File: config.mk
export PLATFORM = asap7
export DESIGN_NAME = mem_port_arbiter
export DESIGN_NICKNAME = d
export VERILOG_FILES = /design/src/rtl/mem_arb_pkg.sv /design/src/rtl/starve_ctr.sv /design/src/rtl/mem_port_arbiter.sv
export SDC_FILE = /design/constraint.sdc
export NUM_CORES = 1
export LEC_CHECK = 0
export ABC_AREA = 1
export BUFFER_PORTS_ARGS = -buffer_cell BUFx3_ASAP7_75t_R
export CORE_MARGIN = 1.5
export CORE_UTILIZATION = 35
export CORNER = BC
export CTS_CLUSTER_DIAMETER = 10
export DETAILED_ROUTE_END_ITERATION = 10
export PLACE_DENSITY_LB_ADDON = 0.25
export SYNTH_ARGS = -nofsm -noshare
export SYNTH_HDL_FRONTEND = slang
export SYNTH_SLANG_ARGS = --single-unit
File: constraint.sdc
# times in ps, capacitances in fF
create_clock -name clk -period 383 [get_ports clk]
set_clock_uncertainty 5 [all_clocks]
set_input_delay 76.6 -clock clk [delete_from_list [all_inputs] [get_ports clk]]
set_output_delay 76.6 -clock clk [all_outputs]
set_load 1 [all_outputs]
File: src/rtl/mem_arb_pkg.sv
// Shared types and constants for the three-port memory arbiter.
package mem_arb_pkg;

    typedef enum logic [1:0] {
        OWN_NONE,
        OWN_HOST,
        OWN_DATA,
        OWN_INSTR
    } owner_t;

    localparam logic [1:0] WE_NONE = 2'b00;
    localparam logic [1:0] WE_WORD = 2'b11;

endpackage

File: src/rtl/starve_ctr.sv
// Saturating count of consecutive denied fetch cycles; promote lifts fetch above data.
module starve_ctr #(
    parameter int STARVE_LIMIT = 4
) (
    input  logic clk,
    input  logic rst,
    input  logic i_req,
    input  logic i_gnt,
    output logic promote
);

    localparam int CW = (STARVE_LIMIT > 0) ? $clog2(STARVE_LIMIT + 1) : 1;
    localparam logic [CW-1:0] LIMIT = CW'(STARVE_LIMIT);

    logic [CW-1:0] count;

    // NOTE: non-blocking assignments in clocked logic so every flop samples pre-edge values.
    always_ff @(posedge clk) begin
        if (rst) begin
            count <= '0;
        end else if (!i_req || i_gnt) begin
            count <= '0;
        end else if (count != LIMIT) begin
            count <= count + 1'b1;
        end
    end

    // A limit of zero keeps count pinned at zero, so promotion never fires.
    assign promote = (STARVE_LIMIT != 0) && (count == LIMIT);

endmodule

File: src/rtl/mem_port_arbiter.sv
// Arbitrates host, data and fetch ports onto one single-port synchronous RAM.
// Fixed priority H > D > I, with fetch promoted above data once it has starved.
module mem_port_arbiter
    import mem_arb_pkg::*;
#(
    parameter int STARVE_LIMIT = 4,
    parameter int AW           = 16,
    parameter int DW           = 16
) (
    input  logic          clk,
    input  logic          rst,

    input  logic          h_req,
    input  logic [AW-1:0] h_addr,
    input  logic [1:0]    h_we,
    input  logic [DW-1:0] h_wdata,
    output logic          h_gnt,
    output logic          h_rvalid,

    input  logic          d_req,
    input  logic [AW-1:0] d_addr,
    input  logic [1:0]    d_we,
    input  logic [DW-1:0] d_wdata,
    output logic          d_gnt,
    output logic          d_rvalid,

    input  logic          i_req,
    input  logic [AW-1:0] i_addr,
    output logic          i_gnt,
    output logic          i_rvalid,

    output logic [DW-1:0] rdata,

    output logic [AW-1:0] m_addr,
    output logic          m_oe,
    output logic [1:0]    m_we,
    output logic [DW-1:0] m_dout,
    input  logic [DW-1:0] m_din
);

    owner_t winner;
    owner_t tag;
    logic   promote;

    starve_ctr #(
        .STARVE_LIMIT (STARVE_LIMIT)
    ) u_starve_ctr (
        .clk     (clk),
        .rst     (rst),
        .i_req   (i_req),
        .i_gnt   (i_gnt),
        .promote (promote)
    );

    // NOTE: every output gets a default first so no path through the block infers a latch.
    always_comb begin
        winner = OWN_NONE;
        if (!rst) begin
            if (h_req)                winner = OWN_HOST;
            else if (i_req && promote) winner = OWN_INSTR;
            else if (d_req)           winner = OWN_DATA;
            else if (i_req)           winner = OWN_INSTR;
        end
    end

    always_comb begin
        m_addr = '0;
        m_we   = WE_NONE;
        m_dout = '0;
        case (winner)
            OWN_HOST: begin
                m_addr = h_addr;
                m_we   = h_we;
                m_dout = h_wdata;
            end
            OWN_DATA: begin
                m_addr = d_addr;
                m_we   = d_we;
                m_dout = d_wdata;
            end
            OWN_INSTR: begin
                m_addr = i_addr;
            end
            default: ;
        endcase
    end

    assign m_oe  = (winner != OWN_NONE) && (m_we == WE_NONE);
    assign h_gnt = (winner == OWN_HOST);
    assign d_gnt = (winner == OWN_DATA);
    assign i_gnt = (winner == OWN_INSTR);

    // Only read grants are tagged; writes return nothing.
    always_ff @(posedge clk) begin
        if (rst) tag <= OWN_NONE;
        else     tag <= m_oe ? winner : OWN_NONE;
    end

    // Gating with rst drops a read that was granted just before reset asserted.
    assign h_rvalid = !rst && (tag == OWN_HOST);
    assign d_rvalid = !rst && (tag == OWN_DATA);
    assign i_rvalid = !rst && (tag == OWN_INSTR);
    assign rdata    = m_din;

endmodule

; ---- Word level (Yosys, flattened, before mapping)
; Index checks and enable logic that the tools add are counted.
[totals]
regBits = 5
in_bits = 105
out_inout_bits = 57
wordCells = 32
[op_classes]
add_sub_neg = 1
eq_ne = 8
mux = 8
bitwise = 1
n_reduce_logical = 12
[ops]
columns = cell, count
row1 = 16-bit case mux with 3 select lines, 1
row2 = 16-bit case mux with 2 select lines, 1
row3 = 2-bit 2-to-1 mux, 5
row4 = 2-bit equality test (second input constant), 4
row5 = 1-bit logical AND, 5
row6 = 2-bit by 1-bit equality test with 1-bit output (second input constant), 2
row7 = 2-bit case mux with 2 select lines, 1
row8 = 2-bit OR reduction, 2
row9 = 3-bit by 1-bit adder with 3-bit output (second input constant), 1
row10 = 3-bit equality test (second input constant), 1
row11 = 3-bit != test (second input constant), 1
row12 = 1-bit zero test, 2
row13 = 2-bit zero test, 1
row14 = 2-bit nonzero test, 1
row15 = 1-bit logical OR, 1
row16 = 1-bit inverter, 1

; ---- Logic depth before layout (Yosys ltp)
; Gate-level depths: netlist of the first run.
[depth]
ltp_word = 11
ltp_mapped = 8
mapped_depth_nobuf = 8

; ---- Hierarchy
; A second synthesis of the first run with hierarchy kept.
[unflattened]
hier_cells = 123
hier_area_um2 = 13.326
[by_module_without_submodules]
columns = mod, n_inst, cells_each, area_each_um2, seq_area_each_um2
row1 = mem_port_arbiter, 1, 106, 10.862, 0.583
row2 = starve_ctr, 1, 17, 2.464, 0.875

; ---- Worst setup path after synthesis of the first run
; Ideal clock, no wire load.
[synth_path]
path_kind = input to output
start = in d_req
end = out m_addr[10]
t_arrival_ps = 179.5
required_ps = 301.4
setup_slack_ps = 121.9
path_stages = 8
path_buffers = 1
path_cell_list = INVx1 NOR2x1 OAI21x1 NAND2x2 NOR2x2 INVx6 BUFx12f OAI21x1
[synth_via]
elab_chain_cells = 6
word_cells_on_any_way = 8
cone_classes = 3 x eq/ne / 5 x mux
[synth_lines]
columns = item, line_no
row1 = "start, declared", mem_port_arbiter.sv:20  ; input logic d_req,
row2 = 2-bit 2-to-1 mux, mem_port_arbiter.sv:61  ; else if (d_req) winner = OWN_DATA;
row3 = 2-bit 2-to-1 mux, mem_port_arbiter.sv:60  ; else if (i_req && promote) winner = OWN_INSTR;
row4 = 2-bit 2-to-1 mux, mem_port_arbiter.sv:59  ; if (h_req) winner = OWN_HOST;
row5 = 2-bit 2-to-1 mux, mem_port_arbiter.sv:58  ; if (!rst) begin
row6 = 2-bit equality test, -
row7 = via i_gnt, mem_port_arbiter.sv:29  ; output logic i_gnt,
row8 = 16-bit case mux with 3 select lines, mem_port_arbiter.sv:70  ; case (winner)
row9 = "end, declared", mem_port_arbiter.sv:34  ; output logic [AW-1:0] m_addr,
; The timed path passes the listed nets, and every way through them passes these cells.

; ---- Final worst setup path of the first run
[layout_path]
start = in d_req
end = out m_addr[3]
[layout_via]
elab_chain_cells = 6
word_cells_on_any_way = 8
cone_classes = 3 x eq/ne / 5 x mux
[layout_lines]
columns = item, line_no
row1 = 2-bit 2-to-1 mux *, mem_port_arbiter.sv:61
row2 = 2-bit 2-to-1 mux *, mem_port_arbiter.sv:60
row3 = 2-bit 2-to-1 mux *, mem_port_arbiter.sv:59
row4 = 2-bit 2-to-1 mux *, mem_port_arbiter.sv:58
row5 = 2-bit equality test / 2-bit by 1-bit equality test with 1-bit output (equally long branches), mem_port_arbiter.sv:70
row6 = 16-bit case mux with 3 select lines *, mem_port_arbiter.sv:70
; Every way passes the cells marked *; elsewhere a longest branch is shown, timed or not.

==> results.yml, run 1 <==
power_and_ir_drop:
  intPower_mw: 0.0817
  powerDensity_nw_per_um2: 4870
  comb_power_share_pct: 64.7
  pwr-share-seq_pct: 17.4
  p_sw_mw: 0.0413
  pwr-share-clk_pct: 17.8
  p_leak_nw: 16.3
  switching_share_pct: 33.6
  ir_drop_v: 0.00147
outcome:
  status: "completed"
yosys:
  ys_seq_elements: 5
  synth_largest_area_cell: "AOI22x1"
  synth_nets: 238
  ys.flop_type: "DFFHQNx1"
  synth_area_um2: 14.1
  syn_area_per_cell_um2: 0.106
  synthTopCellsByArea: "AOI22x1, OAI21x1, AO32x1"
  synthTopCellsByCount: "INVx1, BUFx2, OAI21x1"
  seq_area_frac_synth_pct: 10.3
  yosysWarnings: 1
  synth_top_area_share_pct: 16.5
  yosysUniqueCellTypes: 21
  yosysMostFrequentCell: "INVx1"
  async_flop_share_pct: 0
  syn_inst: 133
route:
  drtAntennaViolNets: 0
  drc_errors: 0
  drtPass1Iterations: 3
  vias: 1749
  dr.first_iter.drc_count: 16
  vias_per_cell: 6.01
  drt-wirelength-per-cell_um: 2.09
  wl_um: 608
clock_network:
  h-tree-depth: 1
  clk_pin_slew_worst_paths_ps: 9
  root_buffer: "BUFx2"
  numCtsBuffers: 3
  hold_buffers: 0
  cts_sinks: 5
  clk_path_buf_depth: 2
  insertion_delay_ps: 26
  cts_resized: 0
  cts_tree: "done"
  post_cts.repair.setup_buffers: 0
min_path:
  hold_class: "reg2reg"
timing:
  setup_tns_ps: 0
  slew_viol_final: 0
  final_hold_viol_count: 0
  rsz0062_at_grt: "no"
  period_minus_slack_ps: 305
  min_period_over_period_pct: 79.7
  worstMarginPinSlew_ps: 77.3
  setup_viol: 0
  fmax_ghz: 3.28
  fin_ws_ps: 77.8
  slew_headroom_pct: 75.8
grt:
  grt_pass1_wl_um: 897
  grt_pass1_vias: 1715
  overflow: 0
  gr-usage-m3_pct: 11.7
  grt_max_degree: 35
  m4_usage_pct: 9.18
  gr-usage-m2_pct: 14.5
  grt_busiest_layer: "M2"
  track_usage_pct: 8.15
critical_path:
  cp_num_buf_inv: 4
  worstRegToRegCells: 6
  path_cells: "BUFx3, INVx1, NOR2x1, OAI21x1, NAND2x2, NOR2x2, INVx6, OAI21x1, BUFx3"
  cp_top_family: "simple AND/OR/NAND/NOR gates"
  cp-startpoint: "d_req"
  crit_path_start_kind: "input port"
  worst_path_largest_cell_delay_ps: 28
  end_kind: "output pin"
  reg2reg_slack_ps: 191
  cp.arrival_ps: 224
  cp.depth: 9
  cpMaxStageDelayCell: "NOR2x2"
  r2r-end: "u_starve_ctr.count[0]"
  r2r_start: "u_starve_ctr.count[0]"
  cp-endpoint: "m_addr[3]"
  crit_fanout: 18
  critPathRequiredTime_ps: 301
  crit_type: "in2out"
floorplanning:
  die_x_um: 9.35
  die_area_um2: 87.4
  ios: 162
  core-area_um2: 39.2
  row_count: 23
  die_h_um: 9.35
  start_util_pct: 36.0
final_layout:
  area_delta_synth_final_pct: 79.0
  drive_gt1_share_pct: 59.6
  antenna_cells: 0
  nets: 351
placed_design:
  gp_congestion: 0.557
  port-buffer-count: 129
  dp_hpwl_um: 549
  dpl_worst_slack_ps: 80.8
run:
  drv_cap: 0
## metrics by stage
| step | total power [mW] | utilization [%] | hold slack (ps) | area (um2) | instances |
|---|---|---|---|---|---|
| 2_1_floorplan | 0.0588 | - | 46.1 | 14.1 | 133 |
| 3_3_place_gp | 0.102 | 63.7 | 48.6 | 25.0 | 287 |
| 3_5_place_dp | 0.102 | 63.7 | 48.9 | 25.0 | 287 |
| 4_1_cts | 0.124 | 64.4 | 49.0 | 25.3 | 291 |
| 5_1_grt | 0.127 | 64.4 | 52.0 | 25.3 | 291 |
| 6_report | 0.123 | 64.4 | 49.1 | 25.3 | 291 |
## worst reg2reg max path, stage by stage, from the launching register on
cell and delay [ps]:
DFFHQNx1 43, NAND2x1 18, OAI21x1 15, NAND2x2 27, NOR2x2 31, INVx6 21
AND3x4 24
## registers in the layout (all words and copies together), names as in the netlist
register,cells
tag,2
u_starve_ctr.count,3
## layout by cell type, fill, tap and decap left out, drive strengths merged
cell type | Yosys | layout
INV | 27 | 27
AOI21 | 3 | 3
AND3 | 6 | 6
OA21 | 2 | 2
XOR2 | 1 | 1
AO32 | 16 | 16
AND2 | 1 | 1
NAND2 | 4 | 4
BUF | 23 | 135
DFFHQN | 5 | 5
NOR2 | 9 | 9
NOR3 | 2 | 2
OAI21 | 18 | 18
AOI22 | 16 | 16
## power groups by stage
| stage | logic [mW] | clock network (mW) | registers [mW] |
|---|---|---|---|
| floorplan | 0.0369 | 0 | 0.0219 |
| CTS | 0.0801 | 0.0221 | 0.0215 |
| finish | 0.0797 | 0.0219 | 0.0215 |
| detailed placement | 0.0800 | 0 | 0.0219 |
| global placement | 0.0797 | 0 | 0.0219 |
| global route | 0.0830 | 0.0228 | 0.0215 |
## area by class of cell
class                      instances  area, um2
fill                             247       14.0
sequential                         5       1.46
inverter                          27       1.28
multi-input combinational         78       9.43
tap                               46       1.34
clock buffer                       4      0.292
timing repair buffer             131       11.5
## per-layer routing
metal	vias to the layer above	wire, um
M1	683	-
M5	4	76
M3	168	199
M7	-	0
M6	0	0
M2	817	182
M4	77	149
## how the worst min path moves through the flow
stage                               start                     to  slack, ps  cells past startpoint
floorplan           u_starve_ctr.count[1]  u_starve_ctr.count[1]         46                      2
global placement    u_starve_ctr.count[1]  u_starve_ctr.count[1]         49                      2
detailed placement  u_starve_ctr.count[0]  u_starve_ctr.count[1]         49                      2
CTS                 u_starve_ctr.count[0]  u_starve_ctr.count[1]         49                      2
global route        u_starve_ctr.count[1]  u_starve_ctr.count[1]         52                      2
finish              u_starve_ctr.count[0]  u_starve_ctr.count[1]         49                      2
## kinds of logic (layout without fill, tap and decap cells)
| group | Yosys count | after routing | share of synthesized area, % |
|---|---|---|---|
| flops | 5 | 5 | 10.3 |
| simple gates | 22 | 22 | 17.1 |
| compound gates | 55 | 55 | 48.6 |
| xor+xnor | 1 | 1 | 1.14 |
| buf+inv | 50 | 162 | 22.8 |
Note: power is estimated with default switching activity, not from simulation.
==> run 2: changes to the inputs <==
- CORE_UTILIZATION: 35 -> 32
- clock period: 383 -> 290 ps (I/O delays scaled with it)
==> run 2 against run 1 <==
Via count decreased by 0.23%. Worst setup slack got worse by 49 ps. Count of clock-buffer cells in the layout unchanged. Global-route usage decreased by 0.58 points. Final cell count increased by 1.0%.
==> results.yml, run 2 (same netlist as run 1, synthesis figures left out) <==
clock_network:
  cts_resized: 0
  numCtsBuffers: 3
  cts_tree: "done"
  root_buffer: "BUFx2"
  insertion_delay_ps: 26
  clk_path_buf_depth: 2
  h-tree-depth: 1
  post_cts.repair.setup_buffers: 0
  hold_buffers: 0
  clk_pin_slew_worst_paths_ps: 9
  cts_sinks: 5
grt:
  grt_pass1_wl_um: 883
  track_usage_pct: 7.57
  grt_pass1_vias: 1808
  overflow: 0
  grt_max_degree: 35
critical_path:
  cp_top_family: "buffers and inverters"
  worst_path_largest_cell_delay_ps: 23
  crit_path_start_kind: "input port"
  crit_fanout: 14
  crit_type: "in2out"
  critPathRequiredTime_ps: 227
  cp_num_buf_inv: 4
  path_cells: "BUFx3, NOR2x1, OAI21x1, AOI21x1, BUFx6f, INVx1, OAI21x1, BUFx3"
  end_kind: "output pin"
  cpMaxStageDelayCell: "BUFx6f"
  cp.arrival_ps: 198
placed_design:
  gp_congestion: 0.563
  dp_hpwl_um: 526
  dp_cells: 290
  port-buffer-count: 129
timing:
  final_hold_viol_count: 0
  worstMarginPinSlew_ps: 77.0
  slew_headroom_pct: 75.9
  rsz0062_at_grt: "no"
  period_minus_slack_ps: 261
  holdWs_ps: 49.1
  min_period_over_period_pct: 89.9
  fmax_ghz: 3.84
  slew_viol_final: 0
  setup_viol: 0
  setup_tns_ps: 0
route:
  drtPass1Iterations: 6
  m2_length_um: 173
  drc_errors: 0
  wl_m4_um: 133
  drt-wirelength-per-cell_um: 1.99
  wl_um: 584
  vias: 1745
  wl_m3_um: 198
  dr.first_iter.drc_count: 25
  drtAntennaViolNets: 0
  vias_per_cell: 5.94
power_and_ir_drop:
  ir_drop_v: 0.00137
  powerDensity_nw_per_um2: 6390
  p_leak_nw: 16.5
final_layout:
  utilization_pct: 59.8
  final_common_cell: "BUFx3"
  top_regs: "u_starve_ctr.count (3), tag (2)"
  nets: 352
  layout_common_cells: "BUFx3, INVx1, OAI21x1"
  fillers: 259
  area_delta_synth_final_pct: 80.9
  regMostFlops: "u_starve_ctr.count"
  antenna_cells: 0
  largest_reg_flops: 3
  drive_gt1_share_pct: 59.8
  final_cells: 294
floorplanning:
  die_h_um: 9.64
  core-area_um2: 42.7
  row_count: 24
  ios: 162
  die_area_um2: 92.9
  start_util_pct: 33.1
  die_x_um: 9.64
run:
  drv_cap: 0
outcome:
  status: "completed"
min_path:
  hold_class: "reg2reg"
run 2: cell count changes in the layout (fill, tap and decap cells not counted):
cell,previous run,this run
BUFx3,131,130
BUFx6f,0,2
run 2: final cells by class:
class | instances | area (um2) | area share (%)
Inverter | 27 | 1.28 | 5.03
Timing Repair Buffer | 132 | 11.7 | 45.7
Sequential cell | 5 | 1.46 | 5.71
Clock buffer | 4 | 0.292 | 1.14
Multi-Input combinational cell | 78 | 9.43 | 37.0
Tap cell | 48 | 1.40 | 5.48
run 2: final timing paths:
| kind | cells past startpoint | endpoint | startpoint | slack, ps |
|---|---|---|---|---|
| max | 8 | m_addr[15] | h_req | 29 |
| min | 2 | u_starve_ctr.count[1] | u_starve_ctr.count[1] | 49 |
| min reg2reg | 2 | u_starve_ctr.count[1] | u_starve_ctr.count[1] | 49 |
| max reg2reg | 6 | u_starve_ctr.count[0] | u_starve_ctr.count[0] | 122 |
run 2: per-layer routing:
metal | vias to the layer above | part of all wire, % | track usage, %
M1 | 685 | - | -
M2 | 799 | 30 | 13.7
M3 | 178 | 34 | 11.6
M5 | 6 | 14 | 5.19
M7 | - | 0 | 0
M4 | 77 | 23 | 7.57
M6 | 0 | 0 | 0.216
run 2: tightest hold or removal path: cells and delay by family, from the launching register on:
family	cells	cell delay (ps)
flops	1	37
simple gates	2	27
run 2: per-stage QoR:
stage	total power, mW	setup WS (ps)	instance area, um2
after floorplan	0.0777	66.1	14.1
after global placement	0.135	31.8	25.2
after detailed placement	0.136	30.5	25.2
after CTS	0.164	30.2	25.5
after global routing	0.170	21.2	25.5
final	0.163	29.3	25.5
run 2: report_power, final:
part / switching (mW) / leakage, nW / internal [mW]
clock network: 0.0108 / 0.174 / 0.0181
logic: 0.0429 / 15.5 / 0.0631
registers: 0.000805 / 0.817 / 0.0275
total: 0.0545 / 16.5 / 0.109
==> run 3: changes to the inputs <==
- CELL_PAD_IN_SITES_DETAIL_PLACEMENT: unset -> 2
- CELL_PAD_IN_SITES_GLOBAL_PLACEMENT: unset -> 2
- CORE_UTILIZATION: 32 -> 14
==> run 3 against run 2 <==
Non-clock buffer count did not move. Global-route usage fell by 2.5 points. Utilization fell by 33 points. First-iteration DRC count fell by 8.0%. Die area rose by 83%. Clock power rose by 2%. Sequential share of layout area fell by 0.15 points. Sequential power barely moved. Register-to-register slack got worse by 2 ps. Count of clock-buffer cells in the layout did not move. Critical path depth did not move. Maximum frequency fell by 1.6%. Critical endpoint is now m_addr[12].
==> results.yml, run 3 (same netlist as run 1, synthesis figures left out) <==
power_and_ir_drop:
  pwr-share-clk_pct: 17.8
  p_sw_mw: 0.0561
  p_leak_nw: 16.5
  switching_share_pct: 34.0
  intPower_mw: 0.109
  pwr-share-seq_pct: 17.2
  ir_drop_v: 0.00129
  powerDensity_nw_per_um2: 6290
  comb_power_share_pct: 65.0
final_layout:
  layout_common_cells: "BUFx3, INVx1, OAI21x1"
  regMostFlops: "u_starve_ctr.count"
  area_delta_synth_final_pct: 85.9
  nets: 352
  final_common_cell: "BUFx3"
  largest_reg_flops: 3
  drive_gt1_share_pct: 59.8
  antenna_cells: 0
  top_regs: "u_starve_ctr.count (3), tag (2)"
  finish.instance_area_um2: 26.2
critical_path:
  end_kind: "output pin"
  critPathRequiredTime_ps: 227
  cp-endpoint: "m_addr[12]"
  worst_path_largest_cell_delay_ps: 36
  crit_fanout: 10
  reg2reg_slack_ps: 120
  crit_type: "in2out"
  crit_path_start_kind: "input port"
  cp.arrival_ps: 202
  r2r-end: "u_starve_ctr.count[0]"
  worstRegToRegCells: 6
  cp-startpoint: "h_req"
  cpMaxStageDelayCell: "AOI21x1"
  path_cells: "BUFx3, NOR2x1, OAI21x1, AOI21x1, BUFx6f, AOI22x1, OAI21x1, BUFx3"
  r2r_start: "u_starve_ctr.count[0]"
clock_network:
  insertion_delay_ps: 26
  cts_sinks: 5
  cts_resized: 0
  h-tree-depth: 1
  clk_pin_slew_worst_paths_ps: 9
  root_buffer: "BUFx2"
  cts_tree: "done"
  clk_path_buf_depth: 2
  hold_buffers: 0
  post_cts.repair.setup_buffers: 0
  numCtsBuffers: 3
floorplanning:
  ios: 162
  die_h_um: 13.0
  core-area_um2: 97.1
  row_count: 36
  die_area_um2: 170
  start_util_pct: 14.5
  die_x_um: 13.0
route:
  wl_m4_um: 179
  dr.first_iter.drc_count: 23
  drtAntennaViolNets: 0
  m2_length_um: 219
  drc_errors: 0
  drtPass1Iterations: 3
  vias_per_cell: 5.51
  wl_m3_um: 246
  wl_um: 709
  drt-wirelength-per-cell_um: 2.23
  vias: 1751
timing:
  final_hold_viol_count: 0
  worstMarginPinSlew_ps: 80.6
  setup_viol: 0
  holdWs_ps: 49.4
  min_period_over_period_pct: 91.3
  rsz0062_at_grt: "no"
  fmax_ghz: 3.78
  slew_headroom_pct: 74.8
  setup_tns_ps: 0
  slew_viol_final: 0
  period_minus_slack_ps: 265
placed_design:
  place_area_um2: 25.9
  dp_hpwl_um: 637
  gp_congestion: 0.562
  port-buffer-count: 129
run:
  drv_cap: 0
grt:
  grt_max_degree: 35
  track_usage_pct: 5.08
  grt_pass1_wl_um: 1060
  overflow: 0
  grt_pass1_vias: 1911
outcome:
  status: "completed"
min_path:
  hold_class: "reg2reg"
==> run 3: cell counts in the layout (fill, tap and decap cells not counted) <==
Identical to the previous run, type by type.
==> run 3: worst min-delay path by stage <==
stage	to	from	slack [ps]	cells past startpoint
after floorplan	u_starve_ctr.count[1]	u_starve_ctr.count[1]	46	2
after global placement	u_starve_ctr.count[1]	u_starve_ctr.count[1]	48	2
after detailed placement	u_starve_ctr.count[1]	u_starve_ctr.count[0]	49	2
after CTS	u_starve_ctr.count[1]	u_starve_ctr.count[0]	50	2
after global routing	tag[1]	d_we[1]	51	4
final	u_starve_ctr.count[1]	u_starve_ctr.count[0]	49	2
==> run 3: worst max-delay path, delay by kind of cell <==
family                 cells  cell delay, ps
AND/OR/NAND/NOR            1              11
buffers and inverters      3              54
AO/OA/AOI/OAI              4              73
==> run 3: cell type report <==
| type | count | area [um2] |
|---|---|---|
| Inverter | 27 | 1.28 |
| Clock buffer | 4 | 0.292 |
| Fill cell | 583 | 70.9 |
| Sequential cell | 5 | 1.46 |
| Multi-Input combinational cell | 78 | 9.43 |
| Timing Repair Buffer | 132 | 11.7 |
| Tap cell | 72 | 2.10 |
==> run 3: layer usage <==
| layer | global-route usage [%] | share of wire, % |
|---|---|---|
| M2 | 9.00 | 31 |
| M3 | 7.77 | 35 |
| M4 | 6.14 | 25 |
| M5 | 2.70 | 8.9 |
| M6 | 0.112 | 0 |
| M7 | 0 | 0 |
==> run 3: per-stage QoR <==
stage / power, mW / cells / utilization, % / worst slack, ps
floorplan: 0.0777 / 133 / - / 66.1
global placement: 0.137 / 314 / 26.7 / 27.2
detailed placement: 0.138 / 314 / 26.7 / 25.0
CTS: 0.167 / 318 / 27.0 / 24.4
global route: 0.173 / 318 / 27.0 / 15.3
finish: 0.165 / 318 / 27.0 / 25.2
==> run 3: power groups by stage <==
stage | logic (mW) | clock network [mW] | registers [mW]
2_1_floorplan | 0.0488 | 0 | 0.0289
3_3_place_gp | 0.108 | 0 | 0.0290
3_5_place_dp | 0.109 | 0 | 0.0290
4_1_cts | 0.109 | 0.0298 | 0.0284
5_1_grt | 0.113 | 0.0319 | 0.0284
6_report | 0.107 | 0.0294 | 0.0283
